--- src/rtl/program_memory_ctrl_if.sv ---
// Fetch and program-load bus of the writable instruction memory.
// The core or loader drives it through master; the memory uses slave.
interface program_memory_ctrl_if #(
    parameter int ADDR_W = 5,
    parameter int INS_W  = 13
);
    logic              fetch_en;
    logic [ADDR_W-1:0] fetch_addr;
    logic [INS_W-1:0]  ins_out;
    logic              ins_valid;
    logic              busy;
    logic              load_start;
    logic              load_valid;
    logic [INS_W-1:0]  load_data;
    logic              load_last;
    logic              load_ready;
    logic              load_done;
    logic [ADDR_W:0]   load_count;
    logic [INS_W-1:0]  load_xsum;
    logic              load_err;

    modport master (
        output fetch_en, fetch_addr, load_start, load_valid, load_data, load_last,
        input  ins_out, ins_valid, busy, load_ready, load_done, load_count,
               load_xsum, load_err
    );

    modport slave (
        input  fetch_en, fetch_addr, load_start, load_valid, load_data, load_last,
        output ins_out, ins_valid, busy, load_ready, load_done, load_count,
               load_xsum, load_err
    );
endinterface

--- src/rtl/program_memory_ctrl.sv ---
// Writable instruction memory with self-clear after reset, registered
// one-cycle fetch, and a valid/ready program load port that reports
// word count, XOR checksum and overflow.
//
// state | meaning
// ------+---------------------------------------------------------
// CLEAR | fill every location with NOP_WORD, one per cycle; busy
// IDLE  | serve fetches; wait for load_start
// LOAD  | accept program words into mem[0..]; busy, load_ready high
module program_memory_ctrl #(
    parameter int                ADDR_W   = 5,
    parameter int                INS_W    = 13,
    parameter logic [INS_W-1:0]  NOP_WORD = '0
) (
    input  logic                  clk,
    input  logic                  rst,
    program_memory_ctrl_if.slave  bus
);
    localparam int DEPTH = 2 ** ADDR_W;

    typedef enum logic [1:0] {
        CLEAR = 2'd0,
        IDLE  = 2'd1,
        LOAD  = 2'd2
    } state_t;

    state_t            state;
    logic [ADDR_W-1:0] ptr;
    logic [INS_W-1:0]  mem [DEPTH];

    logic              mem_we;
    logic [ADDR_W-1:0] mem_waddr;
    logic [INS_W-1:0]  mem_wdata;

    // Single write port shared by the clear sweep and the program load.
    always_comb begin
        mem_we    = 1'b0;
        mem_waddr = ptr;
        mem_wdata = NOP_WORD;
        if (!rst) begin
            if (state == CLEAR) begin
                mem_we = 1'b1;
            end else if (state == LOAD && bus.load_valid) begin
                mem_we    = 1'b1;
                mem_waddr = bus.load_count[ADDR_W-1:0];
                mem_wdata = bus.load_data;
            end
        end
    end

    // Storage array; contents are rebuilt by CLEAR, so no reset here.
    always_ff @(posedge clk) begin
        if (mem_we) mem[mem_waddr] <= mem_wdata;
    end

    // Sequencer with all outputs registered.
    always_ff @(posedge clk) begin
        if (rst) begin
            state          <= CLEAR;
            ptr            <= '0;
            bus.ins_out    <= NOP_WORD;
            bus.ins_valid  <= 1'b0;
            bus.busy       <= 1'b1;
            bus.load_ready <= 1'b0;
            bus.load_done  <= 1'b0;
            bus.load_count <= '0;
            bus.load_xsum  <= '0;
            bus.load_err   <= 1'b0;
        end else begin
            bus.load_done <= 1'b0;
            case (state)
                CLEAR: begin
                    bus.ins_valid <= 1'b0;
                    ptr           <= ptr + 1'b1;
                    if (ptr == ADDR_W'(DEPTH - 1)) begin
                        state    <= IDLE;
                        bus.busy <= 1'b0;
                    end
                end
                IDLE: begin
                    if (bus.load_start) begin
                        // a fetch in the same cycle is dropped
                        state          <= LOAD;
                        bus.busy       <= 1'b1;
                        bus.load_ready <= 1'b1;
                        bus.ins_valid  <= 1'b0;
                        bus.load_count <= '0;
                        bus.load_xsum  <= '0;
                        bus.load_err   <= 1'b0;
                    end else if (bus.fetch_en) begin
                        bus.ins_out   <= mem[bus.fetch_addr];
                        bus.ins_valid <= 1'b1;
                    end else begin
                        bus.ins_valid <= 1'b0;
                    end
                end
                LOAD: begin
                    bus.ins_valid <= 1'b0;
                    if (bus.load_valid) begin
                        bus.load_count <= bus.load_count + (ADDR_W + 1)'(1);
                        bus.load_xsum  <= bus.load_xsum ^ bus.load_data;
                        // final word either flagged or the one that fills the memory
                        if (bus.load_last || (bus.load_count[ADDR_W-1:0] == ADDR_W'(DEPTH - 1))) begin
                            state          <= IDLE;
                            bus.busy       <= 1'b0;
                            bus.load_ready <= 1'b0;
                            bus.load_done  <= 1'b1;
                            bus.load_err   <= ~bus.load_last;
                        end
                    end
                end
                default: begin
                    state <= CLEAR;
                    ptr   <= '0;
                end
            endcase
        end
    end
endmodule

--- src/flat_wrapper.sv ---
// flat-port wrapper written by rule: the top's interface ports become plain ports
module program_memory_ctrl_flat 
#(
    parameter int                ADDR_W   = 5,
    parameter int                INS_W    = 13,
    parameter logic [INS_W-1:0]  NOP_WORD = '0
)
  (clk, rst, bus_fetch_en, bus_fetch_addr, bus_load_start, bus_load_valid, bus_load_data, bus_load_last, bus_ins_out, bus_ins_valid, bus_busy, bus_load_ready, bus_load_done, bus_load_count, bus_load_xsum, bus_load_err);
  program_memory_ctrl_if #(.ADDR_W(ADDR_W), .INS_W(INS_W)) bus_i ();
  input  logic clk;
  input  logic rst;
  input wire logic [$bits(bus_i.fetch_en)-1:0] bus_fetch_en;
  input wire logic [$bits(bus_i.fetch_addr)-1:0] bus_fetch_addr;
  input wire logic [$bits(bus_i.load_start)-1:0] bus_load_start;
  input wire logic [$bits(bus_i.load_valid)-1:0] bus_load_valid;
  input wire logic [$bits(bus_i.load_data)-1:0] bus_load_data;
  input wire logic [$bits(bus_i.load_last)-1:0] bus_load_last;
  output wire logic [$bits(bus_i.ins_out)-1:0] bus_ins_out;
  output wire logic [$bits(bus_i.ins_valid)-1:0] bus_ins_valid;
  output wire logic [$bits(bus_i.busy)-1:0] bus_busy;
  output wire logic [$bits(bus_i.load_ready)-1:0] bus_load_ready;
  output wire logic [$bits(bus_i.load_done)-1:0] bus_load_done;
  output wire logic [$bits(bus_i.load_count)-1:0] bus_load_count;
  output wire logic [$bits(bus_i.load_xsum)-1:0] bus_load_xsum;
  output wire logic [$bits(bus_i.load_err)-1:0] bus_load_err;
  assign bus_i.fetch_en = bus_fetch_en;
  assign bus_i.fetch_addr = bus_fetch_addr;
  assign bus_i.load_start = bus_load_start;
  assign bus_i.load_valid = bus_load_valid;
  assign bus_i.load_data = bus_load_data;
  assign bus_i.load_last = bus_load_last;
  assign bus_ins_out = bus_i.ins_out;
  assign bus_ins_valid = bus_i.ins_valid;
  assign bus_busy = bus_i.busy;
  assign bus_load_ready = bus_i.load_ready;
  assign bus_load_done = bus_i.load_done;
  assign bus_load_count = bus_i.load_count;
  assign bus_load_xsum = bus_i.load_xsum;
  assign bus_load_err = bus_i.load_err;
  program_memory_ctrl #(.ADDR_W(ADDR_W), .INS_W(INS_W), .NOP_WORD(NOP_WORD)) u_core (.clk(clk), .rst(rst), .bus(bus_i));
endmodule
--- config.mk ---
export PLATFORM = asap7
export DESIGN_NAME = program_memory_ctrl_flat
export DESIGN_NICKNAME = d
export VERILOG_FILES = /design/src/rtl/program_memory_ctrl_if.sv /design/src/rtl/program_memory_ctrl.sv /design/src/flat_wrapper.sv
export SDC_FILE = /design/constraint.sdc
export NUM_CORES = 1
export LEC_CHECK = 0
export ABC_AREA = 1
export BUFFER_PORTS_ARGS = -buffer_cell BUFx2_ASAP7_75t_R
export CELL_PAD_IN_SITES_DETAIL_PLACEMENT = 1
export CELL_PAD_IN_SITES_GLOBAL_PLACEMENT = 1
export CORE_MARGIN = 1
export CORE_UTILIZATION = 40
export CORNER = WC
export CTS_CLUSTER_SIZE = 24
export DETAILED_ROUTE_END_ITERATION = 12
export PLACE_DENSITY_LB_ADDON = 0.1
export SETUP_SLACK_MARGIN = 20.0
export SYNTH_ARGS = -nofsm -noshare
export SYNTH_HDL_FRONTEND = slang
export SYNTH_SLANG_ARGS = --single-unit
--- constraint.sdc ---
# times in ps, capacitances in fF
create_clock -name clk -period 579 [get_ports clk]
set_input_delay 86.85 -clock clk [delete_from_list [all_inputs] [get_ports clk]]
set_output_delay 86.85 -clock clk [all_outputs]
set_load 0.5 [all_outputs]
# Yosys cells after proc, flatten, opt, wreduce, memory -nomap -nowiden
# Memories as Yosys holds them, arrays and structs flattened. A register that Yosys moved wholly into a read port is not among the register bits.
# Index checks and enable logic that the tools add are counted.
dict set report word_totals {
  register_bits 31
  mem_bits_rw 416
  in_bits 24
  out_inout_bits 37
  wordCells 76
  memories 1
}
# memory depth word_bits read_ports rd_clocked_by_memory_dff write_ports line
set memory_table {}
lappend memory_table {u_core.mem 32 13 1 1 1 program_memory_ctrl.sv:29} ;# logic [INS_W-1:0] mem [DEPTH];
dict set report op_classes {
  add_sub_neg 2
  eq_ne 8
  n_mux 37
  n_bitwise 5
  n_reduce_logical 14
}
# operator n
set op_table {}
lappend op_table {{$mux 13} 5}
lappend op_table {{$pmux 13 s2} 1}
lappend op_table {{$mux 1} 15}
lappend op_table {{$mux 5} 3}
lappend op_table {{$xor 13x13->13} 1}
lappend op_table {{$mux 6} 2}
lappend op_table {{$pmux 6 s2} 1}
lappend op_table {{$eq 5x5->1 const B} 2}
lappend op_table {{$pmux 5 s2} 1}
lappend op_table {{$mux 2} 4}
lappend op_table {{$ne 2x2->1 const B} 4}
lappend op_table {{$reduce_and 4->1} 2}
lappend op_table {{$add 6x1->6 const B} 1}
lappend op_table {{$pmux 1 s2} 3}
lappend op_table {{$pmux 2 s3} 1}
lappend op_table {{$reduce_and 3->1} 2}
lappend op_table {{$add 5x1->5 const B} 1}
lappend op_table {{$reduce_and 5->1} 1}
lappend op_table {{$not 1->1} 4}
lappend op_table {{$reduce_bool 2->1} 2}
lappend op_table {{$reduce_or 2->1} 2}
lappend op_table {{$pmux 1 s3} 1}
lappend op_table {{$reduce_bool 3->1} 1}
lappend op_table {{$reduce_or 3->1} 1}
lappend op_table {{other kinds (5)} 5}

# Depth between registers and ports, before layout
# Gate-level depths: netlist (run 1).
dict set report logic_depth {
  word_depth 7
  depth_mapped 12
  ltp_nobuf 11
}

# Least setup slack after synthesis (run 1)
# Ideal clock, no wire load.
dict set report synth_timing {
  path_type {flip-flop to flip-flop}
  start {reg u_core.state[0]}
  end {mem u_core.mem[12][6]}
  setup_time_ps 29.9
  arrival_time_ps 522.8
  t_required_ps 549.1
  path_slack_ps 26.3
  stages_incl_launch_ff 12
  n_path_buf 2
  period_less_slack_ps 552.7
  path_cell_list {DFFHQNx1 -> INVx2 -> NOR2x1 -> NAND2x2 -> NOR2x2 -> NAND2x1 -> NAND2x1 -> NAND2x1 -> BUFx3 -> BUFx2 -> OAI21x1 -> OAI21x1}
}
dict set report synth_between {
  elab_chain_len 7
  word_cells_on_any_way 14
  classes_between {eq/ne: 1; mux: 11; reduce/logical: 2}
}
# item line
set synth_lines {}
lappend synth_lines {{start: declaration} program_memory_ctrl.sv:27} ;# state_t state;
lappend synth_lines {{start signal: assignment} program_memory_ctrl.sv:59} ;# state <= CLEAR;
lappend synth_lines {{start signal: assignment} program_memory_ctrl.sv:76} ;# state <= IDLE;
lappend synth_lines {{start signal: assignment} program_memory_ctrl.sv:83} ;# state <= LOAD;
lappend synth_lines {{$eq 2x2->1} program_memory_ctrl.sv:43} ;# end else if (state == LOAD && bus.load_valid) begin
lappend synth_lines {{$logic_and 1x1->1} program_memory_ctrl.sv:43}
lappend synth_lines {{$mux 1} program_memory_ctrl.sv:43}
lappend synth_lines {{$mux 1} program_memory_ctrl.sv:41} ;# if (state == CLEAR) begin
lappend synth_lines {{$mux 1} program_memory_ctrl.sv:40} ;# if (!rst) begin
lappend synth_lines {{$mux 1} program_memory_ctrl.sv:53} ;# if (mem_we) mem[mem_waddr] <= mem_wdata;
lappend synth_lines {{$mux 1 (implied by the code)} program_memory_ctrl.sv:53}
lappend synth_lines {{end: declaration} program_memory_ctrl.sv:29}
# Parallel ways exist; a longest one is shown, timed or not.

# Worst setup path in the final report (run 1)
dict set report layout_timing {
  start {reg u_core.state[0]}
  end {mem u_core.mem[27][2]}
}
# The elaborated chain is that of the path after synthesis.

==> out/metrics.yaml, run 1 <==
start_util_pct: 40.5
synth_commonest_cells: "OAI21x1 (1,118), INVx1 (480), DFFHQNx1 (460)"
synthArstFlopShare_pct: 0
finalHoldViolations: 0
path_buf_inv: 2
drv_slew: 0
vdd_drop_max_uv: 2740
drive_above_1_share_pct: 11.6
power_mw: 1.62
cp.required_ps: 692
tns_ps: 0
num_rows: 112
cts_buffer_depth: 3
critical_path.top_delay_family: "simple AND/OR/NAND/NOR gates"
syn_avg_cell_area_um2: 0.126
setup_viol: 0
p_leak_nw: 5000
max_freq_mhz: 1800
arrival_ps: 667
rsz0062_at_grt: "true"
clkTransAtPathRegs_ps: 25
finClkSkew_ps: 22.3
seq_area_um2: 134
gr-total-overflow: 0
synth_area_um2: 374
synth_largest_area_cell: "DFFHQNx1"
crit_fanout: 52
status: "finished clean"
cts.sinks: 460
post-route-period-util_pct: 95.8
die_w_um: 32.6
path_cells: "BUFx2 > AND3x1 > NAND2x1 > OAI21x1 > NAND3x1 > BUFx12 > OAI21x1 > OAI21x1"
core-area_um2: 923
final.fill_count: 5729
cts_tree: "built"
synth.area.top_cells: "DFFHQNx1 (36%), OAI21x1 (35%), NOR2x1 (8.1%)"
ctsRootBufferMaster: "BUFx8"
cp_common_cell: "OAI21x1"
cts_made_buffers: 29
synthCells: 2980
worst_path_max_delay_cell: "DFFHQNx1"
multi_input_area_um2: 199
syn_nets: 3004
whs_ps: 11.0
nets: 3024
end_kind: "flip-flop"
drt_iter0_drc: 229
fp.dieH_um: 32.6
grt_pass1_wl_um: 14500
wl_um: 9870
wl_per_cell_um: 2.99
portBuffers: 60
startpoint_type: "flip-flop"
yosysUniqueCellTypes: 25
io-pin-count: 61
max_slew_margin_pct: 24.6
dr_total_vias: 25900
n_antenna_cell: 0
maxCapViolCount: 0
drt_pre_antenna_iters: 4
dp_slack_ps: 2.85
insertion_delay_ps: 152
die_area_mm2: 0.00106
grt_start_max_net_pins: 53
setup_ws_ps: 24.1
hpwlAfterDp_um: 6500
path_class: "reg2reg"
worstMarginPinSlew_ps: 241
grt.total_usage_pct: 11.0
h-tree-depth: 1
antenna_left: 0
hp-class: "in2reg"
synth_ff_type: "DFFHQNx1"
fin_crit_ps: 555
critical-path-max-stage-delay_ps: 87
grt_pass1_vias: 23700
gp_congestion: 0.572
ys_seq_area_share_pct: 35.9
yosysMostFrequentCell: "OAI21x1"
p_per_area_mw_per_mm2: 4050
netlist.area_leader.share_pct: 35.9
synth_seq_cells: 460
syn_to_final_growth_pct: 7.13
yosysWarnings: 1
vias_per_cell: 7.85
drc_errors: 0
repair_timing:
item                                    4_1_cts  5_1_grt
cloned                                        0        1
endpoints found under the setup margin      323      305
hold buffers                                 14        0
setup buffers                                 5        9
gates resized for setup                      15       25
hold endpoints to repair                     23        0
pin swaps                                     1        4
per-stage QoR:
step	instances	instance area, µm²	utilization (%)
after global routing	3302	401	43.4
after CTS	3292	399	43.3
after detailed placement	3221	384	41.6
after floorplan	2980	374	-
after global placement	3221	384	41.6
final	3302	401	43.4
worst paths after layout:
check / end / cells past startpoint / from / slack [ps]
worst max register to register: u_core.mem[27][2] / 8 / u_core.state[0] / 24
worst min-delay path: u_core.bus.load_xsum[3] / 4 / bus_load_data[3] / 11
worst min register to register: u_core.bus.load_err / 1 / u_core.bus.load_err / 79
worst max-delay path: u_core.mem[27][2] / 8 / u_core.state[0] / 24
power by group:
group	total, mW	switching [mW]	leakage, nW	internal (mW)
sequential	0.755	0.00355	1150	0.750
clock	0.653	0.283	286	0.370
combinational	0.213	0.153	3560	0.0560
cells in the final DEF, fill, tap and decap left out, types with 3 or more instances in the layout:
master,netlist,final
AND2x2,8,8
AND3x1,17,17
AO21x1,27,27
AOI211x1,91,91
AOI21x1,55,55
BUFx10,0,11
BUFx16f,0,26
BUFx2,213,129
BUFx24,0,5
BUFx3,29,38
BUFx4f,0,10
BUFx5,6,23
BUFx6f,0,37
BUFx8,0,6
DFFHQNx1,460,460
INVx1,480,477
INVx2,12,11
INVx3,2,6
NAND2x1,64,62
NAND2x2,5,8
NAND3x1,9,9
NOR2x1,345,345
OA211x2,3,3
OA21x2,17,17
OAI21x1,1118,1118
OR3x1,7,7
layout make-up:
type                       count  share of cell area (%)
tap                          281                    2.05
clock buffer                  46                    3.16
sequential                   460                    33.5
clock inverter                 6                   0.233
timing repair buffer         243                    5.98
inverter                     494                    5.48
multi-input combinational   1772                    49.6
tightest hold or removal path, cell delays in order:
cell,delay [ps]
BUFx2,19
BUFx2,29
AOI21x1,14
OA21x2,35
metal layers:
layer  GRT usage [%]  vias up  routed length (µm)
M4              1.36       94                 504
M2              27.4    15300                4260
M3              23.2      874                5000
M5             0.920        0                 102
M1                 -     9696                   -
M6                 0        0                   0
M7                 0        -                   0
cells by family (layout without fill, tap and decap cells):
group | count (synthesis) | in the layout | share of synthesized area [%]
and+or+nand+nor | 457 | 458 | 11.0
DFF | 460 | 460 | 35.9
AOI/OAI and AO/OA | 1314 | 1314 | 42.1
buffers and inverters | 749 | 789 | 11.0
state kept, by name (all words and copies together) (netlist names):
register and count:
u_core.bus.load_done 1, u_core.bus.load_xsum 13, u_core.state 2, u_core.mem 416, u_core.bus.load_ready 1, u_core.ptr 5
u_core.bus.ins_valid 1, u_core.bus.busy 1, u_core.bus.load_count 6, u_core.bus.load_err 1, u_core.bus.ins_out 13
No activity file was read; power rests on OpenSTA's default activity.
==> run 2, diff against run 1 <==
Settings changed: CAP_MARGIN from default to 20, CORE_MARGIN 1 to 2.
==> run 2 against run 1 <==
Clock power decreased by 4.7%. Final area about the same. Sequential power is essentially flat. Routed wire length down 4.0%. Register-to-register slack better by 10 ps. Count of clock-buffer cells in the layout is 1 lower. Cell count unchanged. First-iteration DRC count rose by 47%. Setup slack improved by 10 ps. Critical path type unchanged.
==> out/metrics.yaml, run 2 (same netlist as run 1, synthesis figures left out) <==
syn_to_final_growth_pct: 7.06  # was 7.13%
wl_um: 9470  # was 9870 µm
multi_input_area_um2: 199  # about the same
drv_slew: 0  # unchanged
num_rows: 112  # unchanged
top_register: "u_core.mem"  # unchanged
worstMarginPinSlew_ps: 223  # was 241 ps
hp-class: "in2reg"  # unchanged
core-area_um2: 923  # unchanged
clkTransAtPathRegs_ps: 26  # was 25 ps
cp.depth: 11  # was 8
end_kind: "flip-flop"  # unchanged
place_inst: 3221  # unchanged
max_freq_mhz: 1840  # was 1800 MHz
vias_per_cell: 7.79  # was 7.85
ctsRootBufferMaster: "BUFx8"  # unchanged
final.fill_count: 5718  # was 5,729
cts_made_buffers: 29  # unchanged
io-pin-count: 61  # unchanged
whs_ps: 11.3  # was 11.0 ps
fin_cells: 3302  # unchanged
fin_area_um2: 400  # was 401 µm²
vdd_drop_max_uv: 2480  # was 2740 µV
cts.sinks: 460  # unchanged
finalHoldViolations: 0  # unchanged
finClkSkew_ps: 21.7  # was 22.3 ps
hold_depth: 4  # unchanged
status: "finished clean"  # unchanged
portBuffers: 60  # unchanged
rsz0062_at_grt: "true"  # unchanged
maxCapViolCount: 0  # unchanged
crit_fanout: 29  # was 52
setup_ws_ps: 34.4  # was 24.1 ps
seq_area_um2: 134  # unchanged
drive_above_1_share_pct: 11.8  # was 11.6%
layout_common_cells: "OAI21x1 (1,118), INVx1 (477), DFFHQNx1 (460)"  # unchanged
die_area_mm2: 0.00120  # was 0.00106 mm²
dp_slack_ps: 11.0  # was 2.85 ps
n_antenna_cell: 0  # unchanged
critical-path-max-stage-delay_ps: 93  # was 87 ps
wl_m2_um: 4030  # was 4260 µm
p_leak_nw: 5000  # about the same
arrival_ps: 652  # was 667 ps
dr_total_vias: 25700  # was 25,900
path_class: "reg2reg"  # unchanged
path_cells: "INVx2 > NOR2x1 > NAND2x2 > BUFx6f > AO21x1 > AOI21x1 > NAND2x2 > BUFx2 > BUFx12f > OAI21x1 > OAI21x1"  # was BUFx2 > AND3x1 > NAND2x1 > OAI21x1 > NAND3x1 > BUFx12 > OAI21x1 > OAI21x1
post-route-period-util_pct: 94.1  # was 95.8%
gp_congestion: 0.553  # was 0.572
grt_pass1_vias: 23800  # was 23,700
die_w_um: 34.6  # was 32.6 µm
power_mw: 1.59  # was 1.62 mW
worst_path_max_delay_cell: "DFFHQNx1"  # unchanged
drt_iter0_drc: 336  # was 229
largest_register_ffs: 416  # unchanged
grt_pass1_wl_um: 14200  # was 14,500 µm
gr-total-overflow: 0  # unchanged
p_per_area_mw_per_mm2: 3960  # was 4050 mW/mm²
max_slew_margin_pct: 30.5  # was 24.6%
wl_per_cell_um: 2.87  # was 2.99 µm
drt_pre_antenna_iters: 3  # was 4
wl_m3_um: 4840  # was 5000 µm
setup_viol: 0  # unchanged
final_util_pct: 43.4  # about the same
grt.total_usage_pct: 9.40  # was 11.0%
cts_tree: "built"  # unchanged
grt_start_max_net_pins: 53  # unchanged
reg.largest.list: "u_core.mem (416), u_core.bus.ins_out (13), u_core.bus.load_xsum (13)"  # unchanged
r2r-start: "u_core.state[0]"  # unchanged
path_buf_inv: 4  # was 2
fin_crit_ps: 545  # was 555 ps
drc_errors: 0  # unchanged
antenna_left: 0  # unchanged
final_common_cell: "OAI21x1"  # unchanged
hold_start: "bus_load_data[2]"  # was bus_load_data[3]
hpwlAfterDp_um: 6440  # was 6500 µm
cts_buffer_depth: 3  # unchanged
critical_path.top_delay_family: "buffers and inverters"  # was simple AND/OR/NAND/NOR gates
nets: 3023  # was 3,024
tns_ps: 0  # unchanged
insertion_delay_ps: 152  # about the same
startpoint_type: "flip-flop"  # unchanged
placed_area_um2: 383  # was 384 µm²
m4WireLength_um: 476  # was 504 µm
r2r_cells: 11  # was 8
h-tree-depth: 1  # unchanged
start_util_pct: 40.5  # unchanged
fp.dieH_um: 34.6  # was 32.6 µm
cp.required_ps: 687  # was 692 ps
crit_start: "u_core.state[0]"  # unchanged
-- run 2: cell types whose count changed in the layout (fill, tap and decap cells not counted), moves of 4 or more --
cell / change
NAND3x1: -6
NAND3x2: +6
BUFx10: -5
BUFx12f: +4
BUFx4f: +4
INVx3: +4
-- run 2: path summary, 6_finish.rpt --
| kind | slack (ps) | endpoint |
|---|---|---|
| worst max-delay path | 34 | u_core.mem[25][11] |
| worst min-delay path | 11 | u_core.bus.load_xsum[2] |
| worst max register to register | 34 | u_core.mem[25][11] |
| worst min register to register | 79 | u_core.bus.load_err |
-- run 2: worst min-delay path, cell delays in order --
cell     delay (ps)
BUFx2            20
BUFx2            29
AOI21x1          14
OA21x2           35
-- run 2: what timing repair did --
action | CTS | global route
pin swaps | 4 | 10
hold buffers | 16 | 0
gates cloned | 0 | 1
setup buffers | 4 | 7
endpoints found under the setup margin | 249 | 335
hold endpoints to repair | 17 | 0
gates resized for setup | 13 | 47
-- run 2: area by class of cell --
| cell class | instances | share of cell area [%] |
|---|---|---|
| Sequential cell | 460 | 33.5 |
| Multi-Input combinational cell | 1771 | 49.8 |
| Inverter | 494 | 5.49 |
| Clock inverter | 8 | 0.233 |
| Clock buffer | 45 | 2.95 |
| Timing Repair Buffer | 243 | 5.99 |
| Tap cell | 281 | 2.05 |
-- run 2: power breakdown --
part / internal (mW) / total [mW] / switching, mW
clock: 0.343 / 0.622 / 0.279
combinational: 0.0547 / 0.209 / 0.151
sequential: 0.750 / 0.755 / 0.00345
total: 1.15 / 1.59 / 0.433
-- run 2: per-layer routing --
metal	global-route usage [%]	vias up	part of all wire (%)
M7	0	-	0
M6	0	0	0
M5	0.877	0	1.3
M4	1.26	86	5.0
M3	20.1	818	51
M2	22.9	15100	43
M1	-	9688	-
==> run 3, diff against run 2 <==
Settings changed: REMOVE_ABC_BUFFERS from default to 1.
==> run 3 against run 2 <==
First-iteration DRC count is 7.7% lower. Flip-flop and latch count stayed put. Worst hold slack improved by 3.1 ps. Cell count barely moved. Final area is 0.46% lower. Critical endpoint is now u_core.mem[11][3]. Largest cell class unchanged.
==> out/metrics.yaml, run 3 (same netlist as run 1, synthesis figures left out) <==
status: "finished clean"  # unchanged
pwr-share-seq_pct: 48.1  # was 47.6%
p_per_area_mw_per_mm2: 3940  # was 3960 mW/mm²
start_util_pct: 40.5  # unchanged
worstMarginPinSlew_ps: 276  # was 223 ps
finClkSkew_ps: 16.1  # was 21.7 ps
core-area_um2: 923  # unchanged
maxCapViolCount: 0  # unchanged
fin_crit_ps: 545  # about the same
io-pin-count: 61  # unchanged
gr-total-overflow: 0  # unchanged
place_inst: 3231  # was 3,221
cts_buffer_depth: 3  # unchanged
cp_common_cell: "OAI21x1"
num_rows: 112  # unchanged
p_sw_share_pct: 27.3  # about the same
arrival_ps: 659  # was 652 ps
h-tree-depth: 1  # unchanged
n_antenna_cell: 0  # unchanged
drc_errors: 0  # unchanged
hold_depth: 4  # unchanged
grt_start_max_net_pins: 53  # unchanged
grt_pass1_wl_um: 14700  # was 14,200 µm
post-route-period-util_pct: 94.1  # about the same
hpwlAfterDp_um: 6670  # was 6440 µm
r2r_cells: 10  # was 11
holdPathEnd: "u_core.bus.load_xsum[11]"  # was u_core.bus.load_xsum[2]
fin_area_um2: 399  # was 400 µm²
p_switching_mw: 0.428  # was 0.433 mW
drv_slew: 0  # unchanged
nets: 3025  # was 3,023
max_slew_margin_pct: 13.6  # was 30.5%
syn_to_final_growth_pct: 6.57  # was 7.06%
p_leak_nw: 4960  # was 5000 nW
end_kind: "flip-flop"  # unchanged
r2r-start: "u_core.state[0]"  # unchanged
ctsRootBufferMaster: "BUFx8"  # unchanged
worst_path_max_delay_cell: "BUFx5"  # was DFFHQNx1
cts.sinks: 460  # unchanged
die_area_mm2: 0.00120  # unchanged
reg.largest.list: "u_core.mem (416), u_core.bus.ins_out (13), u_core.bus.load_xsum (13)"  # unchanged
clkTransAtPathRegs_ps: 24  # was 26 ps
finalHoldViolations: 0  # unchanged
drt_pre_antenna_iters: 3  # unchanged
hold_start: "bus_load_data[11]"  # was bus_load_data[2]
r2r_end: "u_core.mem[11][3]"  # was u_core.mem[25][11]
startpoint_type: "flip-flop"  # unchanged
grt.total_usage_pct: 9.81  # was 9.40%
cts_tree: "built"  # unchanged
p_int_mw: 1.14  # was 1.15 mW
crit_fanout: 40  # was 29
cts_made_buffers: 29  # unchanged
layout_common_cells: "OAI21x1 (1,118), INVx1 (477), DFFHQNx1 (460)"  # unchanged
critical-path-max-stage-delay_ps: 95  # was 93 ps
max_freq_mhz: 1840  # about the same
wl_per_cell_um: 2.99  # was 2.87 µm
final_util_pct: 43.2  # was 43.4%
vias_per_cell: 7.81  # was 7.79
portBuffers: 60  # unchanged
drive_above_1_share_pct: 11.6  # was 11.8%
pwr-share-comb_pct: 13.3  # was 13.2%
setup_viol: 0  # unchanged
cp.required_ps: 693  # was 687 ps
top_register: "u_core.mem"  # unchanged
largest_register_ffs: 416  # unchanged
vdd_drop_max_uv: 2170  # was 2480 µV
gp_congestion: 0.560  # was 0.553
fin_cells: 3303  # was 3,302
path_cells: "INVx2 > NOR2x1 > NAND2x2 > BUFx2 > OAI21x1 > OAI21x1 > NAND3x1 > BUFx5 > OAI21x1 > OAI21x1"  # was INVx2 > NOR2x1 > NAND2x2 > BUFx6f > AO21x1 > AOI21x1 > NAND2x2 > BUFx2 > BUFx12f > OAI21x1 > OAI21x1
die_w_um: 34.6  # unchanged
rsz0062_at_grt: "false"  # was true
path_class: "reg2reg"  # unchanged
insertion_delay_ps: 146  # was 152 ps
final_common_cell: "OAI21x1"  # unchanged
reg2reg_slack_ps: 34  # about the same
hp-class: "in2reg"  # unchanged
antenna_left: 0  # unchanged
dr_total_vias: 25800  # was 25,700
drt_iter0_drc: 310  # was 336
wl_um: 9880  # was 9470 µm
grt_pass1_vias: 24100  # was 23,800
clkPwrFrac_pct: 38.6  # was 39.2%
final.fill_count: 5653  # was 5,718
placed_area_um2: 384  # was 383 µm²
fp.dieH_um: 34.6  # unchanged
## run 3: power groups by stage
stage / Combinational [mW] / Sequential [mW] / Clock, mW
3_5_place_dp: 0.206 / 0.781 / 0
5_1_grt: 0.219 / 0.755 / 0.637
2_1_floorplan: 0.125 / 0.780 / 0
4_1_cts: 0.209 / 0.756 / 0.614
6_report: 0.209 / 0.756 / 0.605
3_3_place_gp: 0.204 / 0.781 / 0
## run 3: layout make-up
type	instances	area (µm²)	area share (%)
Sequential cell	460	134	33.7
Inverter	494	22.0	5.51
Clock buffer	48	11.8	2.95
Multi-Input combinational cell	1771	199	49.9
Clock inverter	4	0.321	0.0805
Timing Repair Buffer	245	23.5	5.90
Tap cell	281	8.19	2.06
## run 3: stage by stage
step	worst slack [ps]	hold slack (ps)	power (mW)	TNS, ps
after floorplan	-1010	75.5	0.905	-264035
after global placement	19.6	78.4	0.985	0
after detailed placement	5.91	78.8	0.987	0
after CTS	20.1	5.35	1.58	0
after global routing	20.5	5.05	1.61	0
final	34.1	14.5	1.57	0
## run 3: critical path, delay by kind of cell, from the launching register on
kind                   cells  cell delay (ps)
DFF                        1               92
and+or+nand+nor            3              116
buffers and inverters      3              156
AOI/OAI and AO/OA          4              121
## run 3: worst max-delay path by stage
stage | startpoint | to | slack, ps | cells past startpoint
detailed placement | u_core.state[0] | u_core.mem[29][12] | 6 | 8
global route | u_core.state[1] | u_core.mem[30][1] | 21 | 11
finish | u_core.state[0] | u_core.mem[11][3] | 34 | 10
CTS | u_core.state[0] | u_core.mem[12][2] | 20 | 11
floorplan | u_core.state[0] | u_core.mem[0][0] | -1010 | 10
global placement | u_core.state[0] | u_core.mem[29][12] | 20 | 8
## run 3: per-layer routing
| layer | up-vias | GRT usage (%) | wire, µm |
|---|---|---|---|
| M7 | - | 0 | 0 |
| M6 | 0 | 0 | 0 |
| M5 | 0 | 0.939 | 136 |
| M4 | 86 | 1.17 | 520 |
| M3 | 869 | 21.2 | 5060 |
| M2 | 15200 | 23.8 | 4170 |
| M1 | 9697 | - | - |
## run 3: timing repair
action                     4_1_cts  5_1_grt
gates cloned                     1        0
hold endpoints to repair        15        0
setup endpoints to repair       93      318
hold buffers                    15        0
pin swaps                        0        2
setup buffers                    0        4
gates resized for setup          8       10
